`config.mk`:
```
export PLATFORM = asap7
export DESIGN_NAME = shift_unit
export DESIGN_NICKNAME = d
export VERILOG_FILES = /design/src/rtl/shift_pkg.sv /design/src/rtl/shift_step.sv /design/src/rtl/shift_unit.sv
export SDC_FILE = /design/constraint.sdc
export NUM_CORES = 1
export LEC_CHECK = 0
export CAP_MARGIN = 40
export CELL_PAD_IN_SITES_DETAIL_PLACEMENT = 0
export CELL_PAD_IN_SITES_GLOBAL_PLACEMENT = 1
export CORE_MARGIN = 0.5
export CORE_UTILIZATION = 45
export CORNER = BC
export DETAILED_ROUTE_END_ITERATION = 8
export DONT_BUFFER_PORTS = 1
export PLACE_DENSITY_LB_ADDON = 0.1
export SETUP_SLACK_MARGIN = 40.0
export SYNTH_ARGS = -nofsm -noshare
export SYNTH_HDL_FRONTEND = slang
export SYNTH_HIERARCHICAL = 1
export SYNTH_MINIMUM_KEEP_SIZE = 0
export SYNTH_SLANG_ARGS = --single-unit
```
`constraint.sdc`:
```
# times in ps, capacitances in fF
create_clock -name clk -period 460 [get_ports clk]
set_clock_uncertainty 15 [all_clocks]
set_input_delay 46 -clock clk [delete_from_list [all_inputs] [get_ports clk]]
set_output_delay 46 -clock clk [all_outputs]
set_load 2 [all_outputs]
```
`src/rtl/shift_pkg.sv`:
```
// Shared definitions for the pipelined barrel shifter: operation codes and
// the helper that splits the log-steps into pipeline groups.
package shift_pkg;

  typedef enum logic [2:0] {
    OP_SLL = 3'b000,
    OP_SRL = 3'b001,
    OP_SRA = 3'b010,
    OP_ROR = 3'b011,
    OP_ROL = 3'b100
  } shift_op_e;

  // Log-steps per pipeline group; the last group may be shorter or empty.
  function automatic int steps_per_stage(input int shamt_w, input int stages);
    return (shamt_w + stages - 1) / stages;
  endfunction

endpackage

```
`src/rtl/shift_step.sv`:
```
// One combinational log-step of the barrel shifter: moves data by DIST bit
// positions when enabled. ROL never reaches here; it is rewritten to ROR at issue.
module shift_step
  import shift_pkg::*;
#(
  parameter int WIDTH = 16,
  parameter int DIST  = 1
) (
  input  logic [WIDTH-1:0] data,
  input  shift_op_e        op,
  input  logic             sign,
  input  logic             en,
  output logic [WIDTH-1:0] result
);

  always_comb begin
    result = data;
    if (en) begin
      case (op)
        OP_SLL:  result = data << DIST;
        OP_SRL:  result = data >> DIST;
        OP_SRA:  result = {{DIST{sign}}, data[WIDTH-1:DIST]};
        OP_ROR:  result = {data[DIST-1:0], data[WIDTH-1:DIST]};
        default: result = data;
      endcase
    end
  end

endmodule

```
`src/rtl/shift_unit.sv`:
```
// Pipelined barrel shifter with valid/ready flow control, a pass-through tag
// and zero/negative flags on the result.
module shift_unit
  import shift_pkg::*;
#(
  parameter  int WIDTH   = 16,
  parameter  int STAGES  = 2,
  parameter  int TAG_W   = 4,
  localparam int SHAMT_W = $clog2(WIDTH)
) (
  input  logic               clk,
  input  logic               rst,
  input  logic               in_valid,
  output logic               in_ready,
  input  logic [2:0]         in_op,
  input  logic [WIDTH-1:0]   in_data,
  input  logic [SHAMT_W-1:0] in_shamt,
  input  logic [TAG_W-1:0]   in_tag,
  output logic               out_valid,
  input  logic               out_ready,
  output logic [WIDTH-1:0]   out_data,
  output logic [TAG_W-1:0]   out_tag,
  output logic               out_z,
  output logic               out_n
);

  localparam int SPS = steps_per_stage(SHAMT_W, STAGES);

  // Handshake: a transfer happens on an edge where valid && ready. A stage
  // accepts when it is empty or its downstream neighbour accepts this cycle,
  // so bubbles collapse and a full stage that cannot drain holds its contents.

  typedef struct packed {
    logic [WIDTH-1:0]   data;
    shift_op_e          op;
    logic [SHAMT_W-1:0] shamt;
    logic               sign;
    logic [TAG_W-1:0]   tag;
  } stage_t;

  stage_t              issue;
  stage_t              stage_q   [STAGES];
  stage_t              stage_nxt [STAGES];
  logic [STAGES-1:0]   valid_q;
  logic [STAGES-1:0]   up_valid;
  logic [STAGES:0]     ready;
  logic                z_q;
  logic                n_q;

  // ROL by s equals ROR by (WIDTH - s) mod WIDTH; the modulo is free in SHAMT_W bits.
  always_comb begin
    issue       = '0;
    issue.data  = in_data;
    issue.op    = shift_op_e'(in_op);
    issue.shamt = in_shamt;
    issue.sign  = in_data[WIDTH-1];
    issue.tag   = in_tag;
    if (in_op == OP_ROL) begin
      issue.op    = OP_ROR;
      issue.shamt = SHAMT_W'(0) - in_shamt;
    end
  end

  always_comb begin
    ready[STAGES] = out_ready;
    for (int k = STAGES - 1; k >= 0; k--) begin
      ready[k] = !valid_q[k] || ready[k+1];
    end
  end

  for (genvar g = 0; g < STAGES; g++) begin : g_stage
    stage_t           src;
    logic [WIDTH-1:0] chain [SPS+1];

    if (g == 0) begin : g_head
      assign src         = issue;
      assign up_valid[g] = in_valid;
    end else begin : g_body
      assign src         = stage_q[g-1];
      assign up_valid[g] = valid_q[g-1];
    end

    assign chain[0] = src.data;

    for (genvar j = 0; j < SPS; j++) begin : g_step
      localparam int K = g * SPS + j;
      if (K < SHAMT_W) begin : g_real
        shift_step #(
          .WIDTH (WIDTH),
          .DIST  (1 << K)
        ) u_step (
          .data   (chain[j]),
          .op     (src.op),
          .sign   (src.sign),
          .en     (src.shamt[K]),
          .result (chain[j+1])
        );
      end else begin : g_pass
        assign chain[j+1] = chain[j];
      end
    end

    assign stage_nxt[g] = {chain[SPS], src.op, src.shamt, src.sign, src.tag};
  end

  always_ff @(posedge clk) begin
    if (rst) begin
      valid_q <= '0;
      for (int k = 0; k < STAGES; k++) begin
        stage_q[k] <= '0;
      end
      z_q <= 1'b0;
      n_q <= 1'b0;
    end else begin
      for (int k = 0; k < STAGES; k++) begin
        if (ready[k]) begin
          valid_q[k] <= up_valid[k];
          if (up_valid[k]) begin
            stage_q[k] <= stage_nxt[k];
          end
        end
      end
      // Flags track the final-stage data register and only move when it loads.
      if (ready[STAGES-1] && up_valid[STAGES-1]) begin
        z_q <= (stage_nxt[STAGES-1].data == '0);
        n_q <= stage_nxt[STAGES-1].data[WIDTH-1];
      end
    end
  end

  assign in_ready  = ready[0];
  assign out_valid = valid_q[STAGES-1];
  assign out_data  = stage_q[STAGES-1].data;
  assign out_tag   = stage_q[STAGES-1].tag;
  assign out_z     = z_q;
  assign out_n     = n_q;

endmodule

```
==> flow_summary.yaml, run 1 <==
synth:
  async_flop_share_pct: 0
  yosys_warnings: 36
  ys_seq_area_share_pct: 30.6
  syn_inst: 374
  synth_area_leaders: "DFFHQNx1 31%, AO22x1 15%, AO22x2 8.6%"
  synth_top_area_cell: "DFFHQNx1"
  synth_nets: 405
  synth_top_flop_cell: "DFFHQNx1"
  yosysTopAreaCellShare_pct: 30.6
  ys_ff_latch: 50
  synth_cell_types: 37
  syn_avg_cell_area_um2: 0.127
  netlist_area_um2: 47.6
power_and_ir_drop:
  ir_drop_mv: 2.36
  pwr-share-seq_pct: 48.8
  powerDensity_nw_per_um2: 7480
  leakagePower_nw: 28.1
  power.switching_mw: 0.113
  swShare_pct: 30.6
  p_total_mw: 0.368
  clock_power_share_pct: 19.8
  pwr-share-comb_pct: 31.4
  internal-power_mw: 0.255
setup_path:
  crit_end: "out_z$_SDFFE_PP0P_"
  cp-startpoint: "stage_q[0][10]$_SDFFCE_PN0P_"
  critical_path_arrival_ps: 331
  rr_worst_depth: 11
  cp.required_ps: 480
  start_kind: "register"
  rr_startpoint: "stage_q[0][10]$_SDFFCE_PN0P_"
  path_max_fanout: 16
  r2r_end: "out_z$_SDFFE_PP0P_"
  critPathCaptureType: "register"
  r2r_slack_ps: 149
  crit_type: "reg -> reg"
placement:
  port_buffers: 0
  dp_hpwl_um: 708
  gp_congestion: 0.529
clock_tree:
  cts_sinks: 50
  cts_setup_buffers: 0
  cts-htree-levels: 2
  tritoncts: "built"
  cts_resized: 0
  cts_buffers: 5
  clk_path_buf_depth: 2
  clock_latency_ps: 43
  clk_pin_slew_ps: 31
  postCtsHoldBufs: 14
  cts_root_buf: "BUFx2"
drt:
  finalWirelength_um: 932
  via_count: 3332
  drt_iter0_markers: 86
  antenna_left: 0
  first_pass_iters: 4
  wl_per_cell_um: 2.07
  avgViaCountPerCell: 7.40
  drc: 0
min_path:
  hold_class: "in -> reg"
  min_from: "in_shamt[3]"
finish:
  fillers: 556
  finish.utilization_pct: 48.3
  drive_gt1_share_pct: 37.8
  antennaDiodeCount: 0
  syn2layout_area_growth_pct: 3.40
  final_nets: 407
sta:
  fin_crit_sh_pct: 67.6
  finalHoldViolations: 0
  timing.hold.ws_ps: 2.73
  slew_headroom_pct: 71.8
  setup_tns_ps: 0
  drv_slew: 0
  fmax_ghz: 3.22
  rsz0062_at_grt: "false"
  finalSetupViolations: 0
  worstMarginPinSlew_ps: 90.2
  min_period_ps: 311
die:
  die-area_um2: 127
  initial_core_util_pct: 46.7
  core_um2: 102
  dieHeight_um: 11.3
  io_pins: 55
  die_x_um: 11.3
  num_rows: 37
job:
  maxCapViolCount: 0
status:
  run_status: "completed"
grt:
  gr-total-overflow: 0
  grtUsageTotal_pct: 9.18
  grt_pass1_wl_um: 1480
  grt_max_degree: 27
  grt_pass1_vias: 3024
-- state kept, by name (all words and copies together) (netlist names) --
| name | count |
|---|---|
| stage_q | 46 |
| out_n | 1 |
| out_z | 1 |
| valid_q | 2 |
-- worst min-delay path by stage --
| stage | endpoint | slack [ps] | cells past startpoint |
|---|---|---|---|
| final | stage_q[0][8]$_SDFFCE_PN0P_ | 3 | 2 |
| after global routing | stage_q[0][7]$_SDFFCE_PN0P_ | 0.1 | 2 |
| after CTS | valid_q[0]$_SDFFE_PP0P_ | 2 | 3 |
| after detailed placement | valid_q[0]$_SDFFE_PP0P_ | 26 | 1 |
| after global placement | valid_q[0]$_SDFFE_PP0P_ | 26 | 1 |
| after floorplan | valid_q[0]$_SDFFE_PP0P_ | 26 | 1 |
-- power groups by stage --
stage	clock [mW]	sequential (mW)	combinational [mW]
floorplan	0	0.186	0.108
global placement	0	0.186	0.112
detailed placement	0	0.186	0.113
CTS	0.0742	0.180	0.116
global route	0.0781	0.180	0.121
finish	0.0729	0.180	0.116
-- layout make-up --
| class | count | area [um^2] | area share (%) |
|---|---|---|---|
| Multi-Input combinational cell | 240 | 27.9 | 56.7 |
| Clock inverter | 1 | 0.0729 | 0.148 |
| Sequential cell | 50 | 14.6 | 29.6 |
| Tap cell | 74 | 2.16 | 4.38 |
| Timing Repair Buffer | 15 | 1.17 | 2.37 |
| Inverter | 64 | 2.87 | 5.83 |
| Clock buffer | 6 | 0.481 | 0.977 |
-- per-layer routing --
metal  wire (um)  GRT usage [%]  vias up
M2           384           21.5     1764
M3           451           18.3      174
M7             0              0        -
M5            22           2.24        0
M4            73           2.62       22
M1             -              -     1372
M6             0              0        0
-- kinds of logic after synthesis --
kind of cell	share of synthesized area, %
AND/OR/NAND/NOR	11.2
XOR/XNOR	1.38
AO/OA/AOI/OAI	46.0
flip-flops	30.6
buffers and inverters	10.8
-- cells in the final DEF, fill, tap and decap left out --
cell type and count:
INVx1 61, AO22x1 56, DFFHQNx1 50, AO21x1 30
AO22x2 28, OA21x2 20, AO21x2 20, BUFx2 19
AND2x2 17, AND3x1 11, OA22x2 11, NOR2x1 4
OA211x2 4, AO32x1 4, OR3x1 3, AND4x1 3
XOR2x2 3, NAND2x1 3, AO221x2 3, AOI21x1 2
AND3x2 2, OR2x2 2, OR4x1 2, OR5x1 2
INVx2 2, NOR2x2 2, AO221x1 2, INVx3 1
BUFx4f 1, INVx4 1, AND4x2 1, AND3x4 1
AND2x4 1, AO211x2 1, XNOR2x1 1, NAND2x2 1
BUFx6f 1
-- worst max-delay path, cell delays in order (launching register included) --
cell and delay (ps):
DFFHQNx1 38, INVx1 40, NOR2x2 35, AO21x1 22, AND2x2 14, AO21x2 18
AND3x1 12, OA22x2 21, OR4x1 24, OR5x1 34, NOR2x1 8, AO22x1 16
-- per-stage QoR --
stage / worst slack [ps] / area [um^2] / cells
after global routing: 139 / 49.3 / 450
after detailed placement: 152 / 47.7 / 429
after floorplan: 177 / 47.6 / 374
final: 149 / 49.3 / 450
after global placement: 155 / 47.5 / 428
after CTS: 151 / 49.3 / 450
-- synthesized netlist by cell type (2+ instances only) --
cell type,count
NAND2x1,3
OA21x2,20
AO22x2,28
AO221x2,3
BUFx6f,10
AO221x1,2
NOR2x2,2
OR5x1,2
INVx1,61
AND3x1,11
OA22x2,11
OR2x2,2
DFFHQNx1,50
AND3x2,2
AND2x2,17
AO22x1,56
AOI21x1,2
OA211x2,4
AO32x1,4
AO21x1,30
BUFx3,2
AO21x2,20
NOR2x1,4
OR4x1,2
XOR2x2,3
BUFx2,7
OR3x1,3
AND4x1,3
INVx2,2
Note: power is estimated with default switching activity, not from simulation.
==> run 2, diff against run 1 <==
==> constraint.sdc (replaced) <==
# times in ps, capacitances in fF
create_clock -name clk -period 300 [get_ports clk]
set_clock_uncertainty 15 [all_clocks]
set_input_delay 30 -clock clk [delete_from_list [all_inputs] [get_ports clk]]
set_output_delay 30 -clock clk [all_outputs]
set_load 2 [all_outputs]
==> flow_summary.yaml, run 2 (synthesized netlist as in run 1, its figures left out) <==
placement:
  placed_cell_area_um2: 48.0
  gp_congestion: 0.539
  dp_hpwl_um: 715
  dp.cells: 432
  port_buffers: 0
min_path:
  hold_class: "in -> reg"
  min_from: "in_data[8]"
setup_path:
  cp-startpoint: "stage_q[0][9]$_SDFFCE_PN0P_"
  rr_startpoint: "stage_q[0][9]$_SDFFCE_PN0P_"
  crit_chain: "INVx3 -> OA21x2 -> AO21x1 -> AND2x2 -> AO21x2 -> AND3x1 -> OA22x2 -> OR4x1 -> OR5x1 -> NOR2x1 -> AO22x1"
  start_kind: "register"
  critPathCaptureType: "register"
  critical_path_arrival_ps: 286
  path_max_fanout: 14
  path_buf_inv: 1
  crit_type: "reg -> reg"
  critPathTopFamily: "compound AO/OA/AOI/OAI gates"
  cp.required_ps: 322
  cpMaxStageDelayCell: "DFFHQNx1"
  crit_path_max_incr_delay_ps: 47
drt:
  wl_m2_um: 392
  finalWirelength_um: 945
  first_pass_iters: 2
  highest_layer: "M5"
  avgViaCountPerCell: 7.15
  drc: 0
  via_count: 3502
  wl_per_cell_um: 1.93
  dr_wl_m4_um: 63
  dr_wl_m3_um: 469
  antenna_left: 0
  drt_iter0_markers: 62
grt:
  grt_max_degree: 27
  grt_pass1_vias: 3227
  gr-total-overflow: 0
  grt_pass1_wl_um: 1520
  grtUsageTotal_pct: 9.21
die:
  num_rows: 37
  die_x_um: 11.3
  core_um2: 102
  initial_core_util_pct: 46.7
  dieHeight_um: 11.3
  io_pins: 55
  die-area_um2: 127
finish:
  final_nets: 446
  final_cell_mix: "58 x INVx1, 56 x AO22x1, 50 x DFFHQNx1"
  antennaDiodeCount: 0
  fin_cells: 490
  multi_input_area_um2: 28.1
  layout.cells.most_common: "INVx1"
  fin_area_um2: 52.9
  largest_reg_flops: 46
  drive_gt1_share_pct: 44.2
  biggestRegsByFlops: "stage_q: 46 flops, valid_q: 2 flops"
  seq_area_um2: 14.6
  syn2layout_area_growth_pct: 11.0
  largest-register: "stage_q"
  fillers: 546
sta:
  fmax_ghz: 3.79
  slew_headroom_pct: 76.2
  drv_slew: 0
  min_period_ps: 264
  worstMarginPinSlew_ps: 76.3
  rsz0062_at_grt: "true"
  finalSetupViolations: 0
  finalHoldViolations: 0
  fin_crit_sh_pct: 88.0
  setup_tns_ps: 0
status:
  run_status: "completed"
power_and_ir_drop:
  powerDensity_nw_per_um2: 11400
  clock_power_share_pct: 21.8
  internal-power_mw: 0.407
  pwr-share-comb_pct: 32.3
  pwr-share-seq_pct: 45.9
  swShare_pct: 32.4
  leakagePower_nw: 30.8
  power.switching_mw: 0.195
  ir_drop_mv: 4.65
clock_tree:
  tritoncts: "built"
  clock_latency_ps: 45
  clk_path_buf_depth: 2
  clk_pin_slew_ps: 39
  cts_sinks: 50
  cts_root_buf: "BUFx2"
  cts_buffers: 5
  cts-htree-levels: 2
job:
  maxCapViolCount: 0
==> run 2: power groups by stage <==
stage / clock (mW) / sequential, mW / combinational (mW)
3_3_place_gp: 0 / 0.285 / 0.173
3_5_place_dp: 0 / 0.285 / 0.173
5_1_grt: 0.139 / 0.277 / 0.203
4_1_cts: 0.133 / 0.276 / 0.191
2_1_floorplan: 0 / 0.285 / 0.165
6_report: 0.131 / 0.276 / 0.194
==> run 2: worst register-to-register path, stage delays in order (launching register included) <==
cell      delay [ps]
DFFHQNx1          47
INVx3             17
OA21x2            25
AO21x1            15
AND2x2            14
AO21x2            18
AND3x1            12
OA22x2            21
OR4x1             23
OR5x1             28
NOR2x1             8
AO22x1            16
==> run 2: final cells by class <==
cell class | instances | share of cell area, %
well taps | 74 | 4.08
inverters | 64 | 5.57
repair buffers | 53 | 7.97
multi-input cells | 241 | 53.1
clock buffers | 5 | 0.689
flip-flops and latches | 50 | 27.6
clock inverters | 3 | 1.07
==> run 2: metrics by stage <==
step / hold WS [ps] / util (%) / power, mW / setup WS, ps
2_1_floorplan: 9.73 / - / 0.450 / 35.2
3_3_place_gp: 9.98 / 46.9 / 0.458 / 26.4
3_5_place_dp: 10.1 / 47.0 / 0.458 / 24.5
4_1_cts: 0.569 / 51.2 / 0.600 / 34.0
5_1_grt: 0.0537 / 51.9 / 0.619 / 28.0
6_report: 1.37 / 51.9 / 0.602 / 36.1
==> run 2: repair_timing <==
action,4_1_cts,5_1_grt
cloned,1,0
setup buffers,5,3
setup endpoints to repair,1,1
hold buffers,35,6
hold endpoints to repair,17,5
pin swaps,1,2
resized for setup,5,0
==> run 2: worst paths after layout <==
path / slack [ps] / endpoint / cells past startpoint
worst max-delay path: 36 / out_z$_SDFFE_PP0P_ / 11
worst max register to register: 36 / out_z$_SDFFE_PP0P_ / 11
worst min-delay path: 1 / stage_q[0][20]$_SDFFCE_PN0P_ / 3
worst min register to register: 30 / stage_q[0][29]$_SDFFCE_PN0P_ / 2
==> run 2: routing by layer <==
metal	global-route usage, %	vias to the layer above
M1	-	1454
M3	19.5	144
M4	2.33	23
M5	2.04	0
M7	0	-
M2	20.6	1881
M6	0	0
==> run 3, diff against run 2 <==
--- a/config.mk
+++ b/config.mk
@@ -5,6 +5,8 @@
 export SDC_FILE = /design/constraint.sdc
 export NUM_CORES = 1
 export LEC_CHECK = 0
+export ABC_AREA = 1
+export ABC_CLOCK_PERIOD_IN_PS = 300
 export CAP_MARGIN = 40
 export CELL_PAD_IN_SITES_DETAIL_PLACEMENT = 0
 export CELL_PAD_IN_SITES_GLOBAL_PLACEMENT = 1
==> flow_summary.yaml, run 3 <==
clock_tree:
  clk_pin_slew_ps: 23
  cts_root_buf: "BUFx4"
  cts_sinks: 50
  cts_setup_buffers: 0
  tritoncts: "built"
  cts_buffers: 5
  clk_path_buf_depth: 2
  cts-htree-levels: 2
  clock_latency_ps: 45
drt:
  wl_m2_um: 427
  dr_wl_m3_um: 601
  via_count: 4253
  dr_wl_m4_um: 45
  antenna_left: 0
  drt_iter0_markers: 33
  drc: 0
  first_pass_iters: 2
  avgViaCountPerCell: 5.98
  wl_per_cell_um: 1.54
  finalWirelength_um: 1100
sta:
  rsz0062_at_grt: "false"
  drv_slew: 0
  fin_crit_sh_pct: 81.7
  finalHoldViolations: 0
  worstMarginPinSlew_ps: 85.7
  timing.hold.ws_ps: 1.21
  min_period_ps: 245
  setup_tns_ps: 0
  slew_headroom_pct: 73.2
  fmax_ghz: 4.08
  finalSetupViolations: 0
finish:
  fillers: 814
  layout.cells.most_common: "INVx1"
  final_nets: 653
  drive_gt1_share_pct: 18.8
  biggestRegsByFlops: "stage_q: 46 flops, valid_q: 2 flops"
  seq_area_um2: 14.6
  largest_reg_flops: 46
  multi_input_area_um2: 42.3
  antennaDiodeCount: 0
  largest-register: "stage_q"
  final_cell_mix: "115 x INVx1, 86 x NAND2x1, 78 x NOR2x1"
  syn2layout_area_growth_pct: 6.98
placement:
  dp_hpwl_um: 928
  port_buffers: 0
  gp_congestion: 0.538
setup_path:
  cp-startpoint: "stage_q[0][9]$_SDFFCE_PN0P_"
  critPathCaptureType: "register"
  critical_path_arrival_ps: 265
  crit_end: "out_z$_SDFFE_PP0P_"
  r2r_end: "out_z$_SDFFE_PP0P_"
  cp.required_ps: 320
  r2r_slack_ps: 55
  rr_startpoint: "stage_q[0][9]$_SDFFCE_PN0P_"
  path_max_fanout: 16
  start_kind: "register"
  rr_worst_depth: 12
  crit_type: "reg -> reg"
synth:
  ys_seq_area_share_pct: 22.0
  synth_commonest_cells: "122 x INVx1, 86 x NAND2x1, 79 x NOR2x1"
  async_flop_share_pct: 0
  synth_area_leaders: "DFFHQNx1 22%, NAND2x1 11%, NOR2x1 10%"
  synthMostInstantiatedCell: "INVx1"
  synth_cell_types: 30
  ys_ff_latch: 50
  syn_avg_cell_area_um2: 0.112
  yosys_warnings: 36
  synth_top_area_cell: "DFFHQNx1"
  synth_top_flop_cell: "DFFHQNx1"
  synth_nets: 622
  syn_inst: 591
  netlist_area_um2: 66.2
  yosysTopAreaCellShare_pct: 22.0
grt:
  grt_pass1_wl_um: 1930
  grt_max_degree: 24
  grtUsageTotal_pct: 8.26
  gr-total-overflow: 0
  grt_pass1_vias: 4251
power_and_ir_drop:
  leakagePower_nw: 39.8
  ir_drop_mv: 3.82
  powerDensity_nw_per_um2: 10200
  p_total_mw: 0.725
min_path:
  hold_class: "in -> reg"
  min_from: "in_data[8]"
die:
  io_pins: 55
  core_um2: 143
  initial_core_util_pct: 46.3
  die-area_um2: 172
  die_x_um: 13.1
  num_rows: 44
  dieHeight_um: 13.1
job:
  maxCapViolCount: 0
status:
  run_status: "completed"
## run 3: cell count changes after synthesis, moves of 46 or more
cell | previous run | this run
NAND2x1 | 3 | 86
AO22x1 | 56 | 2
OAI21x1 | 0 | 46
AOI21x1 | 2 | 56
NOR2x1 | 4 | 79
INVx1 | 61 | 122
## run 3: repair_timing
item | CTS | global route
endpoints found under the setup margin | 0 | 1
hold endpoints to repair | 22 | 0
hold buffers | 35 | 0
gates resized for setup | 0 | 1
## run 3: layout make-up
class	count	share of cell area [%]
Sequential cell	50	20.6
Clock inverter	3	1.05
Tap cell	88	3.62
Multi-Input combinational cell	383	59.7
Timing Repair Buffer	48	5.46
Clock buffer	5	0.721
Inverter	134	8.87
## run 3: worst max-delay path, stage by stage (launching register included)
cell and delay (ps):
DFFHQNx1 45, INVx1 20, NOR2x1 13, BUFx3 28, OA21x2 23, AOI21x1 12, NAND2x1 14, OAI21x1 14
NOR2x1 11, NAND2x1 8, NOR2x1 10, NAND2x1 9, OAI21x1 9
## run 3: worst min path at each step
stage / to / cells after the start
after floorplan: stage_q[0][49]$_SDFFCE_PN0P_ / 1
final: stage_q[0][18]$_SDFFCE_PN0P_ / 6
after CTS: stage_q[0][18]$_SDFFCE_PN0P_ / 6
after global placement: stage_q[0][50]$_SDFFCE_PN0P_ / 1
after detailed placement: stage_q[0][43]$_SDFFCE_PN0P_ / 1
after global routing: stage_q[0][23]$_SDFFCE_PN0P_ / 6
## run 3: power by group
| part | leakage (nW) | switching (mW) | internal [mW] | total [mW] |
|---|---|---|---|---|
| logic | 31.0 | 0.196 | 0.0982 | 0.295 |
| registers | 8.15 | 0.0116 | 0.273 | 0.284 |
| clock network | 0.650 | 0.0957 | 0.0500 | 0.146 |
| total | 39.8 | 0.304 | 0.421 | 0.725 |
## run 3: per-stage QoR
| step | util (%) | setup slack [ps] | cell area (um^2) | cells |
|---|---|---|---|---|
| floorplan | - | 41.3 | 66.6 | 591 |
| global placement | 46.7 | 28.1 | 66.8 | 667 |
| detailed placement | 46.8 | 25.4 | 67.0 | 668 |
| CTS | 49.5 | 49.0 | 70.8 | 711 |
| global route | 49.5 | 41.4 | 70.8 | 711 |
| finish | 49.5 | 55.0 | 70.8 | 711 |
## run 3: kinds of logic (layout without fill, tap and decap cells)
| logic type | Yosys count | count (layout) | share of synthesized area, % |
|---|---|---|---|
| and+or+nand+nor | 234 | 234 | 36.4 |
| DFF | 50 | 50 | 22.0 |
| AOI/OAI and AO/OA | 148 | 148 | 26.8 |
| xor gates and xnor gates | 1 | 1 | 0.242 |
| buffers and inverters | 158 | 190 | 14.5 |
## run 3: metal layers
| metal | vias up | GRT usage (%) | share of wire (%) |
|---|---|---|---|
| M6 | 0 | 0 | 0 |
| M1 | 1893 | - | - |
| M5 | 0 | 1.69 | 1.9 |
| M3 | 107 | 18.6 | 55 |
| M4 | 28 | 1.87 | 4.1 |
| M7 | - | 0 | 0 |
| M2 | 2225 | 17.3 | 39 |
